--- src/rtl/fetch_stage.sv ---
// Instruction-fetch stage and IF/ID pipeline register for the 5-stage RV32I core.
// Owns the fetch PC, runs a single-outstanding request/response handshake with
// instruction memory, buffers one delivered instruction while decode is stalled,
// and squashes wrong-path fetches when execute reports a mispredicted branch.
module fetch_stage #(
    parameter logic [31:0] RESET_PC  = 32'h0000_0000,
    parameter logic [31:0] NOP_INSTR = 32'h0000_0013
) (
    input  logic        clk,
    input  logic        rstN,
    input  logic        stallF,
    input  logic        stallD,
    input  logic        flushD,
    input  logic        wrongBranchE,
    input  logic [31:0] pcTargetE,
    output logic        imemReq,
    output logic [31:0] imemAddr,
    input  logic        imemGnt,
    input  logic        imemRvalid,
    input  logic [31:0] imemRdata,
    output logic [31:0] instrD,
    output logic [31:0] pcD,
    output logic [31:0] pcPlus4D,
    output logic        validD,
    output logic        fetchBusyF
);

    // ISSUE: free to request; WAIT: response owed for a live request;
    // DROP: response owed for a request squashed by a redirect.
    typedef enum logic [1:0] {
        ST_ISSUE = 2'd0,
        ST_WAIT  = 2'd1,
        ST_DROP  = 2'd2
    } state_t;

    state_t      state;
    logic [31:0] pc_f;
    logic [31:0] req_pc_p0;
    logic        skid_vld_p0;
    logic [31:0] skid_instr_p0;
    logic [31:0] skid_pc_p0;

    logic        fire;
    logic        resp_live;
    logic        resp_deliver;
    logic        avail;
    logic [31:0] avail_instr;
    logic [31:0] avail_pc;
    logic [31:0] target_aligned;

    // Request depends only on registered state and stallF, never on the response
    // side, so there is no imemRvalid/imemRdata -> imemReq/imemAddr path.
    assign imemReq    = rstN && (state == ST_ISSUE) && !stallF && !skid_vld_p0;
    assign imemAddr   = pc_f;
    assign fire       = imemReq && imemGnt;
    assign fetchBusyF = (state == ST_WAIT) || (state == ST_DROP);

    // Low target bits are dropped so every fetch address stays word aligned.
    assign target_aligned = pcTargetE & 32'hFFFF_FFFC;

    // A response for a live request; a same-cycle redirect makes it wrong-path.
    assign resp_live    = (state == ST_WAIT) && imemRvalid;
    assign resp_deliver = resp_live && !wrongBranchE;

    // The skid entry is older than anything memory could return, so it wins.
    assign avail       = !wrongBranchE && (skid_vld_p0 || resp_deliver);
    assign avail_instr = skid_vld_p0 ? skid_instr_p0 : imemRdata;
    assign avail_pc    = skid_vld_p0 ? skid_pc_p0    : req_pc_p0;

    // Handshake FSM and fetch PC; redirect takes precedence over any stall.
    always_ff @(posedge clk or negedge rstN) begin
        if (!rstN) begin
            state <= ST_ISSUE;
            pc_f  <= RESET_PC;
        end else begin
            case (state)
                ST_ISSUE: begin
                    if (fire) begin
                        state <= wrongBranchE ? ST_DROP : ST_WAIT;
                    end
                end
                ST_WAIT: begin
                    if (imemRvalid) begin
                        state <= ST_ISSUE;
                    end else if (wrongBranchE) begin
                        state <= ST_DROP;
                    end
                end
                ST_DROP: begin
                    if (imemRvalid) begin
                        state <= ST_ISSUE;
                    end
                end
                default: state <= ST_ISSUE;
            endcase

            if (wrongBranchE) begin
                pc_f <= target_aligned;
            end else if (resp_live) begin
                pc_f <= req_pc_p0 + 32'd4;
            end
        end
    end

    // Remember which PC the outstanding request was issued for.
    always_ff @(posedge clk) begin
        if (fire) begin
            req_pc_p0 <= pc_f;
        end
    end

    // Skid occupancy: filled by a delivery that decode cannot take, drained
    // once decode is free, cleared by a redirect.
    always_ff @(posedge clk or negedge rstN) begin
        if (!rstN) begin
            skid_vld_p0 <= 1'b0;
        end else if (wrongBranchE) begin
            skid_vld_p0 <= 1'b0;
        end else if (skid_vld_p0) begin
            if (!stallD) begin
                skid_vld_p0 <= 1'b0;
            end
        end else if (resp_deliver && stallD) begin
            skid_vld_p0 <= 1'b1;
        end
    end

    // Skid payload captured alongside the occupancy flag.
    always_ff @(posedge clk) begin
        if (!skid_vld_p0 && resp_deliver && stallD) begin
            skid_instr_p0 <= imemRdata;
            skid_pc_p0    <= req_pc_p0;
        end
    end

    // IF/ID register: flush beats stall beats load; otherwise insert a bubble.
    always_ff @(posedge clk or negedge rstN) begin
        if (!rstN) begin
            instrD   <= NOP_INSTR;
            pcD      <= 32'd0;
            pcPlus4D <= 32'd4;
            validD   <= 1'b0;
        end else if (flushD) begin
            instrD <= NOP_INSTR;
            validD <= 1'b0;
        end else if (stallD) begin
            instrD <= instrD;
        end else if (avail) begin
            instrD   <= avail_instr;
            pcD      <= avail_pc;
            pcPlus4D <= avail_pc + 32'd4;
            validD   <= 1'b1;
        end else begin
            instrD <= NOP_INSTR;
            validD <= 1'b0;
        end
    end

endmodule

--- config.mk ---
export PLATFORM = ihp-sg13g2
export DESIGN_NAME = fetch_stage
export DESIGN_NICKNAME = d
export VERILOG_FILES = /design/src/rtl/fetch_stage.sv
export SDC_FILE = /design/constraint.sdc
export NUM_CORES = 1
export LEC_CHECK = 0
export BUFFER_PORTS_ARGS = -buffer_cell sg13g2_buf_2
export CAP_MARGIN = 15
export CORE_MARGIN = 30
export CORE_UTILIZATION = 57
export DETAILED_ROUTE_END_ITERATION = 6
export PLACE_DENSITY = 0.89
export SLEW_MARGIN = 0
export SYNTH_ARGS = -nofsm -noshare
export SYNTH_HDL_FRONTEND = slang
export SYNTH_SLANG_ARGS = --single-unit
export TNS_END_PERCENT = 5
--- constraint.sdc ---
create_clock -name clk -period 1.9 [get_ports clk]
set_clock_uncertainty 0.1 [all_clocks]
set_input_delay 0.38 -clock clk [delete_from_list [all_inputs] [get_ports clk]]
set_output_delay 0.38 -clock clk [all_outputs]
set_load 0.01 [all_outputs]
After elaboration in Yosys (flattened, before gate mapping). Cells that the tools add are included. Widths: inputs -> output; s select.

Register bits: 228. Input port bits: 72. Output and inout port bits: 131. Logic and storage cells: 59.

Add/subtract/negate cells: 2. Equal/unequal tests: 6. Multiplexer cells: 20. Bitwise logic cells: 2. Reductions and logical operators: 19.

Operators by type and width (count): $mux 32 (7); $add 32x3->32 const B (2); $logic_and 1x1->1 (10); $mux 2 (5); $mux 1 (7); $pmux 2 s3 (1); $reduce_and 3->1 (2); $ne 2x2->1 const B (2); $logic_not 1->1 (3); $ne 3x3->1 const B (1); $eq 2x1->1 const B (1); $eq 2x2->1 const B (1); $logic_not 2->1 (1); $logic_or 1x1->1 (2); $ne 2x1->1 const B (1); $not 1->1 (2); $reduce_bool 2->1 (1).

Depth between registers and ports, before layout. Gate-level depths: netlist (run 1).

Word-level depth: 8. Depth in mapped cells: 11. Gate-level depth less buffers: 6.

Least setup slack after synthesis (run 1). OpenSTA, ideal clock, no wires.

Path kind: in2reg. Start point: input wrongBranchE. End point: register pcD[24]. Setup time: 122 ps. Data arrival time: 1289 ps. Data required time: 1678 ps. Setup slack: 389 ps. Stages on the path: 7. Path buffers: 4. Cell sequence: buf_1 or3_1 buf_1 a21oi_1 buf_2 buf_1 mux2_1.

Longest elaborated chain between the ends: 5.

RTL lines: start: declaration (RTL line 14) `input logic wrongBranchE,`; $logic_not 1->1 (*) (RTL line 63, 66); $logic_and 1x1->1 (RTL line 63) `assign resp_deliver = resp_live && !wrongBranchE;`; $logic_or 1x1->1 (RTL line 66) `assign avail = !wrongBranchE && (skid_vld_p0 || resp_deliver);`; $logic_and 1x1->1 (*) (RTL line 66); $reduce_and 3->1 (no line) (*); end signal: assignment (RTL line 150) `pcD <= avail_pc;`; end: declaration (RTL line 22) `output logic [31:0] pcD,`.

Every way passes the cells marked *; elsewhere a longest branch is shown, timed or not. A chain may end at the register's enable or synchronous reset.

Final worst setup path (run 1).
Start point: register skid_vld_p0. End point: register pcPlus4D[30].

Longest elaborated chain between the ends: 3. Elaborated cells between the ends (all ways): 5. Classes of those cells: add/sub: 1; mux: 1; reduce/logical: 3.

RTL lines: start: declaration (RTL line 39) `logic skid_vld_p0;`; start signal: assignment (RTL line 116) `skid_vld_p0 <= 1'b0;`; start signal: assignment (RTL line 118) `skid_vld_p0 <= 1'b0;`; start signal: assignment (RTL line 121) `skid_vld_p0 <= 1'b0;`; branches (longest 3 deep; another with $add 32x3->32); end signal: assignment (RTL line 151) `pcPlus4D <= avail_pc + 32'd4;`; end: declaration (RTL line 23) `output logic [31:0] pcPlus4D,`.

Parallel ways; which one is timed is not known.

==> results of run 1 <==
==> cell type report <==
class                           count  area [um^2]
Timing Repair Buffer              341         2960
Tie cell                           96          697
Sequential cell                   226        11100
Inverter                           49          269
Clock buffer                       42         1710
Fill cell                        1443        10200
Multi-Input combinational cell    656         7860
==> final timing paths <==
kind | to | slack (ns)
min in group asynchronous | pcPlus4D[28] | 0.40
worst min register to register | pcPlus4D[25] | 0.18
worst min-delay path | imemAddr[5] | 0.15
max in group asynchronous | instrD[9] | 0.66
worst max register to register | pcPlus4D[30] | 0.03
worst max-delay path | pcPlus4D[30] | 0.03
==> kinds of logic (layout without fill, tap and decap cells) <==
family	count (synthesis)	count (layout)	share of synthesized area (%)
muxes	159	159	14.3
DFF	226	226	54.9
buffers and inverters	149	432	6.31
and+or+nand+nor	251	251	11.2
xor gates and xnor gates	59	59	4.25
AOI/OAI and AO/OA	187	187	9.01
other	1	96	0.0360
==> power by group <==
part	internal, mW	switching, mW
logic	0.743	0.814
registers	7.33	0.421
clock network	2.86	1.41
total	10.9	2.65
==> what timing repair did <==
item | CTS | global route
setup endpoints to repair | 0 | 7
setup buffers | 0 | 3
resized for setup | 0 | 5
==> cells in the final DEF, fill, tap and decap left out, types with 4 or more instances in the layout <==
cell | synthesis | final
dfrbpq_1 | 226 | 226
buf_2 | 35 | 211
mux2_1 | 159 | 159
buf_1 | 48 | 122
tiehi | 1 | 96
nand2_1 | 75 | 74
o21ai_1 | 72 | 72
a21oi_1 | 58 | 58
a22oi_1 | 49 | 49
inv_1 | 48 | 48
nor2_1 | 42 | 42
xnor2_1 | 34 | 34
buf_16 | 0 | 33
nand3_1 | 26 | 26
xor2_1 | 25 | 25
and2_1 | 23 | 23
nand4_1 | 16 | 16
nor2b_1 | 14 | 14
buf_8 | 10 | 14
nand2b_1 | 12 | 12
nor3_1 | 11 | 11
nor4_2 | 6 | 9
and3_1 | 6 | 6
and4_1 | 6 | 6
a21o_1 | 5 | 5
nor4_1 | 7 | 4
==> flip-flops by register name, indices dropped and copies added (netlist names) <==
signal,cells
imemAddr,32
instrD,32
pcD,32
pcPlus4D,30
req_pc_p0,32
skid_instr_p0,32
skid_pc_p0,32
skid_vld_p0,1
state,2
validD,1
==> per-stage QoR <==
step / hold slack (ns) / instances
after floorplan: 0.187 / 1127
after global placement: 0.172 / 1365
after detailed placement: 0.176 / 1365
after CTS: 0.130 / 1407
after global routing: 0.125 / 1410
final: 0.150 / 1410
==> layer usage <==
layer | track usage, % | routed length (um) | up-vias
Metal1 | - | - | 4400
Metal2 | 23.3 | 23200 | 4098
Metal3 | 15.3 | 20400 | 250
Metal4 | 0.359 | 1770 | 0
Metal5 | 0 | 0 | -
==> worst max-delay path, cell delays in order (launching register included) <==
cell      delay [ns]
dfrbpq_1        0.23
buf_2           0.15
buf_8           0.10
buf_1           0.14
nand4_1         0.17
o21ai_1         0.23
nand4_1         0.22
nor4_2          0.17
xnor2_1         0.13
o21ai_1         0.10
==> run summary, run 1 <==
The run finished with clean final reports. The area of the mapped netlist is 0.0202 mm^2. The effective utilization at floorplan came out at 58.0%. The final number of max-transition violations came out at 0. By area the synthesized netlist is led by dfrbpq_1 (55%), mux2_1 (14%), o21ai_1 (3.2%), nand2_1 (2.7%), a22oi_1 (2.6%).

The residual antenna-violating net count after detailed routing came out at 0. The HPWL after detailed placement is 35300 um. The final cycle utilization of the critical path is 98.2%. The fraction of the yosys area taken by sequential cells is 54.9%. The worst register-to-register path has a depth of 9. The number of global-route vias before repair came out at 8997. Dividing the detail-routed via count by the number of cells gives 6.20. At the placement stage, the worst setup path has a slack of 0.0986 ns. The count of endpoints failing hold in the final timing report was 0. The number of placement rows is 49. The total wirelength of the detailed-routed design is 45300 um.

In the post-synthesis netlist, the cell with the most instances is dfrbpq_1. The worst voltage drop across the vdd grid came out at 12000 uV. The core area came out at 0.0348 mm^2. The cell sitting at the root of the clock tree is a buf_8.

The number of sinks handled by clock tree synthesis came out at 226. The worst setup margin came out at 0.0340 ns. Dividing total power by cell area gives a power density of 553 mW/mm^2. The number of nets in the layout is 1480. Buffers inserted to repair hold after CTS numbered 0.

Summed over all layers, the global routing overflow is 0. Adding up every negative setup slack in the final design gives 0 ns. The area added between synthesis and finish came out at 21.8%. The worst pin sits at a relative slew slack of 86.0%. The average cell area after synthesis is 19.5 um^2. 0 antenna diodes ended up in the layout.

The clock latency reported for the late side of the worst-skew pair came out at 0.30 ns. The register bit count reported by yosys came out at 226. The CTS tree is done.

For this block, the initial DRC count from the detailed router was 599. Among all flip-flop cells after synthesis, the most frequent one is dfrbpq_1. The vertical extent of the die came out at 248 um. The max-fanout violation count came out at 0. The number of antenna violations at the first check in global routing is 0.

Summed over all cells, the static leakage comes to 828 nW. By count the netlist is led by dfrbpq_1 (226), mux2_1 (159), nand2_1 (75). The max capacitance violation total is 0.

After clock tree synthesis, the clock-pin slew on the worst setup and hold paths is 0.03 ns. The highest achievable clock rate is 536 MHz. The floorplan die area came out at 0.0616 mm^2. The routed via count is 8748. The depth of the worst hold-timing path is 3. The maximum number of pins on one net before global-route repair is 9. The iteration count of the initial detailed-routing pass is 4.

The final routed DRC violation total came out at 0. The slew at the pin closest to its max-slew limit is 0.352 ns. The cell area reported after detailed placement came out at 0.0228 mm^2. The classification of the worst setup path is reg -> reg. The count of different cell masters after synthesis came out at 32. The clock tree synthesis step divided the H-tree into 3 levels. For this design the top-level I/O count stands at 203.

Setup repair after global routing could not meet its margin everywhere. The number of warnings printed during yosys synthesis came out at 1. The biggest area consumer among synthesized cells is dfrbpq_1. Once layout is complete, the utilization of the core stands at 70.7%. The worst register-to-register path begins at skid_vld_p0.

Overall power consumption after layout is estimated at 13.6 mW. The top fanout value on the critical path is 8. The startpoint identified for the worst hold timing path is pcTargetE[5]. The overall routing resource usage came out at 9.53%. The share of layout cells above drive strength 1 came out at 19.4%. The width of the die is 248 um. The arrival time reported for the critical path endpoint came out at 1.92 ns. The first-pass GRT wire length came out at 67400 um. The clock buffer count from CTS is 38. The number of buffers on the longest clock path is 3. The final estimated routing congestion in global placement came out at 0.561. Setup violations remaining at the end of the flow were counted as 0. Summed over its instances, the top area cell type makes up 54.9% of the synthesized netlist area. The per-cell routed wire length came out at 32.2 um. STA classifies the critical path endpoint as a flip-flop.

STA classifies the critical path startpoint as a flip-flop. The clock period could shrink to 1.87 ns. The finished layout cell area is 0.0246 mm^2.

The cell count after synthesis is 1032. The data required time of the worst path came out at 1.96 ns. The path class of the tightest hold or removal check is in -> reg.

Tap insertion was completed with 0 tapcells. During placement, the flow inserted port buffers numbering 200. In this run the worst setup path begins at skid_vld_p0.
Power figures use the tool's default switching activity.
==> run 2, diff against run 1 <==
==> constraint.sdc (replaced) <==
create_clock -name clk -period 1.9 [get_ports clk]
set_clock_uncertainty 0.1 [all_clocks]
set_input_delay 0.57 -clock clk [delete_from_list [all_inputs] [get_ports clk]]
set_output_delay 0.57 -clock clk [all_outputs]
set_load 0.01 [all_outputs]
==> run summary, run 2 (same netlist as run 1, synthesis figures left out) <==
The maximum number of pins on one net before global-route repair came out at 9 (unchanged). The HPWL after detailed placement was 35300 um (+0.11%). The fraction of power consumed by combinational cells came out at 11.4% (about the same).

The number of gates resized after CTS is 0 (unchanged). The number of buffers inserted to repair setup after CTS came to 0 (unchanged). The clock network fraction of total power was 31.5% (about the same).

The share of layout cells above drive strength 1 came out at 20.0% (+0.60 points). The finished layout cell area came out at 0.0246 mm^2 (+0.25%). The total power after layout is 13.6 mW (about the same).

The number of global-route vias before repair came out at 8899 (-1.1%). The floorplan die area is 0.0616 mm^2 (unchanged). The sequential power share came out at 57.0% (about the same). The number of sinks handled by clock tree synthesis is 226 (unchanged). The number of buffers on the longest clock path came to 3 (unchanged). The iteration count of the initial detailed-routing pass was 4 (unchanged).

The H-tree depth reported by CTS came out at 3 (unchanged). The library cell used most frequently in the layout, excluding fill and tap cells, is dfrbpq_1. The number of placement rows came to 49 (unchanged). The CTS tree is done. The clock latency reported for the late side of the worst-skew pair is 0.30 ns (about the same). The fraction of power spent switching nets came out at 19.4% (-0.093 points). The total wirelength of the detailed-routed design is 44700 um (-1.4%).

The worst setup path is launched from a flip-flop. The vertical extent of the die is 248 um (unchanged). The final routed DRC violation total came out at 0 (unchanged). The max capacitance violation total is 0 (unchanged). The routed via count came to 8462 (-3.3%). STA classifies the critical path endpoint as a flip-flop. The final estimated routing congestion in global placement is 0.563 (+0.30%). The largest stage delay on the critical path is 0.30 ns (+0.07 ns). The arrival time reported for the critical path endpoint is 1.84 ns (-0.08 ns). On the critical path, the stage with the largest delay is an instance of nor4_1. The effective utilization at floorplan came to 58.0% (unchanged).

The number of antenna violations at the first check in global routing is 0 (unchanged). The cell area reported after detailed placement was 0.0229 mm^2 (+0.50%). Setup repair after global routing left no endpoint under its margin. The number of port buffers was 200 (unchanged). The top fanout value on the critical path is 7 (-1). The number of nets in the layout is 1478 (-0.14%). The number of vias per cell after detailed routing is 6.01 (-3.1%). The reported leakage power was 829 nW (about the same). The number of DRC markers in iteration 0 is 553 (-7.7%). The post-CTS clock slew at the launch and capture registers of the worst setup and hold paths was 0.03 ns (about the same). The width of the die is 248 um (unchanged). The max-fanout violation count came out at 0 (unchanged). The flow ran to the end, and the final reports show no timing, DRC or antenna violations.

The antenna diode count came out at 0 (unchanged). The hold slack was 0.177 ns (+0.0268 ns). The area added between synthesis and finish came out at 22.1%. The first-pass GRT wire length was 66300 um (-1.7%). The final cycle utilization of the critical path was 93.6% (-4.6 points). The number of fill cells in the layout is 1470 (+1.9%). The clock buffer count from CTS came out at 38 (unchanged). The number of well taps came to 0 (unchanged).

The highest achievable clock rate came out at 562 MHz (+4.9%). The data required time of the worst path came out at 1.97 ns (about the same). In this run the clock root is driven by a buf_8. The number of failing setup endpoints in the final timing report is 0 (unchanged). The relative slew slack is 86.7% (+0.76 points). The residual antenna-violating net count after detailed routing is 0 (unchanged). The critical path goes through nand3_1 > o21ai_1 > nand4_1 > buf_2 > nor4_1 > a21oi_1 > o21ai_1. The remaining global-route overflow came out at 0 (unchanged). The hold buffer count at cts came out at 0 (unchanged).

The slew at the pin closest to its max-slew limit came out at 0.333 ns (-0.0189 ns). In the layout the commonest cells are dfrbpq_1 (225), buf_2 (217), mux2_1 (159). The design internal power is 10.9 mW (about the same). The critical path is of the reg -> reg type. The accumulated negative setup slack is 0 ns (unchanged). The core area came out at 0.0348 mm^2 (unchanged). The final standard cell utilization of the core was 70.8% (+0.18 points). The power per cell area is 551 mW/mm^2 (-0.31%). By instance count, the cell type seen most on the critical path is o21ai_1.

The count of endpoints failing hold in the final timing report is 0 (unchanged). The overall routing resource usage came to 9.37% (-0.16 points). The number of top-level design ports came out at 203 (unchanged).

The worst voltage drop across the vdd grid came to 7280 uV (-39%). The net switching power of the design came out at 2.63 mW (-0.54%). The path class of the tightest hold or removal check is reg -> reg. The final critical delay including setup and external delays came to 1.78 ns (-0.0880 ns). The final number of max-transition violations is 0 (unchanged). The per-cell routed wire length is 31.8 um (-1.2%).
[run 2: changes by cell type in the layout (fill, tap and decap cells not counted), sizes merged]
| cell | delta |
|---|---|
| buf | -2 |
[run 2: path summary, 6_finish.rpt]
kind / slack (ns) / startpoint / end / depth (start not counted)
max: 0.12 / req_pc_p0[2] / pcPlus4D[27] / 7
min: 0.18 / pcPlus4D[25] / pcPlus4D[25] / 2
max reg2reg: 0.12 / req_pc_p0[2] / pcPlus4D[27] / 7
min reg2reg: 0.18 / pcPlus4D[25] / pcPlus4D[25] / 2
max in group asynchronous: 0.44 / rstN / pcD[4] / 5
min in group asynchronous: 0.60 / rstN / state[0] / 2
[run 2: metal layers]
| layer | vias up | wire length, um | track usage, % |
|---|---|---|---|
| Metal5 | - | 0 | 0 |
| Metal4 | 0 | 1120 | 0.345 |
| Metal3 | 176 | 20500 | 15.4 |
| Metal2 | 3893 | 23100 | 22.5 |
| Metal1 | 4393 | - | - |
[run 2: final cells by class]
class / instances / area, um^2 / area share (%)
clock buffers: 42 / 1710 / 6.94
tie cells: 96 / 697 / 2.83
repair buffers: 339 / 3060 / 12.4
flip-flops and latches: 226 / 11100 / 45.0
inverters: 49 / 269 / 1.09
multi-input cells: 656 / 7820 / 31.8
[run 2: power groups by stage]
stage                     logic, mW  clock network, mW  registers [mW]
final                          1.55               4.28            7.75
after global routing           1.70               4.45            7.81
after CTS                      1.56               4.31            7.74
after detailed placement       1.54                  0            7.78
after global placement         1.49                  0            7.75
after floorplan                1.10                  0            7.62
[run 2: critical path, delay by kind of cell, from the launching register on]
kind                   cells  cell delay (ns)
AOI/OAI and AO/OA          3             0.54
DFF                        1             0.23
buffers and inverters      1             0.16
and+or+nand+nor            3             0.62
[run 2: metrics by stage]
step                      setup slack [ns]  std cells
after floorplan                      0.199       1127
after global placement              0.0623       1366
after detailed placement           0.00166       1366
after CTS                           0.0473       1408
after global routing               0.00701       1408
final                                0.122       1408
==> run 3, diff against run 2 <==
CORE_MARGIN = default   (was 30)
PLACE_DENSITY = 0.83   (was 0.89)
==> run summary, run 3 (same netlist as run 1, synthesis figures left out) <==
The total wirelength of the detailed-routed design is 40700 um (-9.1%). The arrival time reported for the critical path endpoint is 1.83 ns (about the same). The post-CTS clock slew at the launch and capture registers of the worst setup and hold paths came out at 0.03 ns (about the same).

The core area is 0.0348 mm^2 (unchanged). The number of top-level design ports came to 203 (unchanged). The final estimated routing congestion in global placement is 0.538 (-4.5%). The routed via count is 8352 (-1.3%). The number of antenna violations at the first check in global routing came out at 0 (unchanged). The area added between synthesis and finish came to 22.1% (about the same). The antenna diode count is 0 (unchanged). The relative slew slack came to 85.9% (-0.81 points).

The iteration count of the initial detailed-routing pass is 5 (+1). The count of endpoints failing hold in the final timing report came to 0 (unchanged). The number of nets in the layout is 1491 (+0.88%).

The share of layout cells above drive strength 1 is 19.6% (-0.32 points). The power per cell area is 549 mW/mm^2 (-0.47%). The vertical extent of the die came out at 223 um (-10%). The remaining global-route overflow is 0 (unchanged). The number of well taps came out at 0 (unchanged). The reported leakage power is 820 nW (-1.0%). The data required time of the worst path came to 1.97 ns (about the same). The first-pass GRT wire length came to 61900 um (-6.5%). The top fanout value on the critical path came to 8 (+1).

Metal2 is the most crowded layer. The width of the die is 223 um (-10%). Setup repair after global routing left no endpoint under its margin. The critical path is of the reg -> reg type. The clock latency reported for the late side of the worst-skew pair is 0.29 ns (about the same). The number of port buffers is 200 (unchanged).

The Metal2 layer usage reported by global route came out at 24.6% (+2.0 points). The clock buffer count from CTS is 38 (unchanged). The root buffer cell chosen for the clock tree is buf_8. The max capacitance violation total is 0 (unchanged). The final cycle utilization of the critical path came out at 92.6% (-0.94 points). The HPWL after detailed placement is 32000 um (-9.3%). The Metal3 usage in global routing is 18.6% (+3.3 points). The final routed DRC violation total is 0 (unchanged). The number of failing setup endpoints in the final timing report came out at 0 (unchanged).

The slew at the pin closest to its max-slew limit came out at 0.353 ns (+0.0202 ns). The floorplan die area is 0.0498 mm^2 (-19%). The number of vias per cell after detailed routing is 5.88 (-2.2%). The number of fill cells in the layout is 1511 (+2.8%).

The fraction of Metal4 tracks used by global routing came out at 0.124% (-0.22 points). The cell total after placement came to 1376 (+0.73%). The per-cell routed wire length came out at 28.6 um (-9.9%).

The worst setup path is launched from a flip-flop. TritonCTS built the clock tree. The worst setup path is captured at a flip-flop. The hold buffer count at cts was 0 (unchanged). The worst voltage drop across the vdd grid was 11000 uV (+51%). The maximum number of pins on one net before global-route repair came out at 9 (unchanged).

The effective utilization at floorplan was 58.0% (unchanged). The kind of path behind the tightest hold check is reg -> reg. The number of buffers on the longest clock path is 3 (unchanged). The critical path goes through buf_1 > buf_2 > nand4_1 > o21ai_1 > buf_1 > nand4_1 > nor4_1 > xnor2_1 > o21ai_1. The library cell used most frequently in the layout, excluding fill and tap cells, is dfrbpq_1. The residual antenna-violating net count after detailed routing came out at 0 (unchanged). The final standard cell count with taps included and fillers excluded came to 1421 (+0.92%).

The number of sinks handled by clock tree synthesis came out at 226 (unchanged). The accumulated negative setup slack is 0 ns (unchanged). The number of placement rows came to 49 (unchanged). The run finished with clean final reports. The sum of buffers and inverters on the critical path was 3 (+2). The overall routing resource usage came out at 10.7% (+1.3 points). The H-tree depth reported by CTS came to 3 (unchanged).

The highest achievable clock rate is 568 MHz (+1.0%). The final number of max-transition violations is 0 (unchanged). The slowest cell on the critical path is dfrbpq_2. The cell family with the largest share of critical-path delay is buffers and inverters. The library cells used most frequently in the layout, excluding fill and tap cells, are dfrbpq_1 (225), buf_2 (217), mux2_1 (159). The number of DRC markers in iteration 0 is 337 (-39%). The max-fanout violation count is 0 (unchanged).

The final critical delay including setup and external delays is 1.76 ns (-0.0179 ns). The number of global-route vias before repair is 8967 (+0.76%). The largest stage delay on the critical path is 0.23 ns (-0.07 ns).
==> run 3: changes by cell type in the layout (fill, tap and decap cells not counted), sizes merged <==
| cell | change |
|---|---|
| buf | +13 |
==> run 3: metrics by stage <==
| step | worst slack [ns] | hold slack (ns) | utilization [%] | instance area (um^2) | power, mW |
|---|---|---|---|---|---|
| 3_5_place_dp | 0.0423 | 0.177 | 65.9 | 22900 | 9.29 |
| 5_1_grt | 0.0245 | 0.198 | 70.9 | 24600 | 13.9 |
| 3_3_place_gp | 0.0872 | 0.171 | 65.9 | 22900 | 9.23 |
| 6_report | 0.140 | 0.177 | 70.9 | 24600 | 13.5 |
| 2_1_floorplan | 0.199 | 0.187 | - | 20900 | 8.72 |
| 4_1_cts | 0.0800 | 0.183 | 70.8 | 24600 | 13.5 |
==> run 3: repair_timing <==
action,4_1_cts,5_1_grt
resized for setup,0,3
setup buffers,0,3
endpoints found under the setup margin,0,14
==> run 3: final cells by class <==
class                   count  area [um^2]  area share (%)
tie cells                  96          697            2.83
flip-flops and latches    226        11100            44.9
clock buffers              42         1710            6.94
inverters                  49          269            1.09
multi-input cells         656         7830            31.8
repair buffers            352         3070            12.4
==> run 3: path summary, 6_finish.rpt <==
kind | cells past startpoint | slack [ns] | end | from
setup reg to reg | 9 | 0.14 | pcPlus4D[31] | skid_vld_p0
hold / removal | 2 | 0.18 | pcPlus4D[11] | pcPlus4D[11]
min in group asynchronous | 2 | 0.54 | pcPlus4D[19] | rstN
setup / recovery | 9 | 0.14 | pcPlus4D[31] | skid_vld_p0
hold reg to reg | 2 | 0.18 | pcPlus4D[11] | pcPlus4D[11]
max in group asynchronous | 5 | 0.45 | imemAddr[18] | rstN
==> run 3: per-layer routing <==
layer   part of all wire, %  wire, um  vias to the layer above
Metal5                0.052        21                        -
Metal4                  2.3       915                        4
Metal3                   48     19500                      162
Metal2                   50     20200                     3763
Metal1                    -         -                     4423
==> run 3: where the power goes <==
group / total, mW / internal (mW) / switching [mW]
registers: 7.74 / 7.33 / 0.404
clock network: 4.27 / 2.86 / 1.40
logic: 1.52 / 0.753 / 0.769
==> run 3: tightest hold or removal path: stages, from the launching register on <==
cell and delay, ns:
dfrbpq_1 0.17, nand2_1 0.03, o21ai_1 0.04
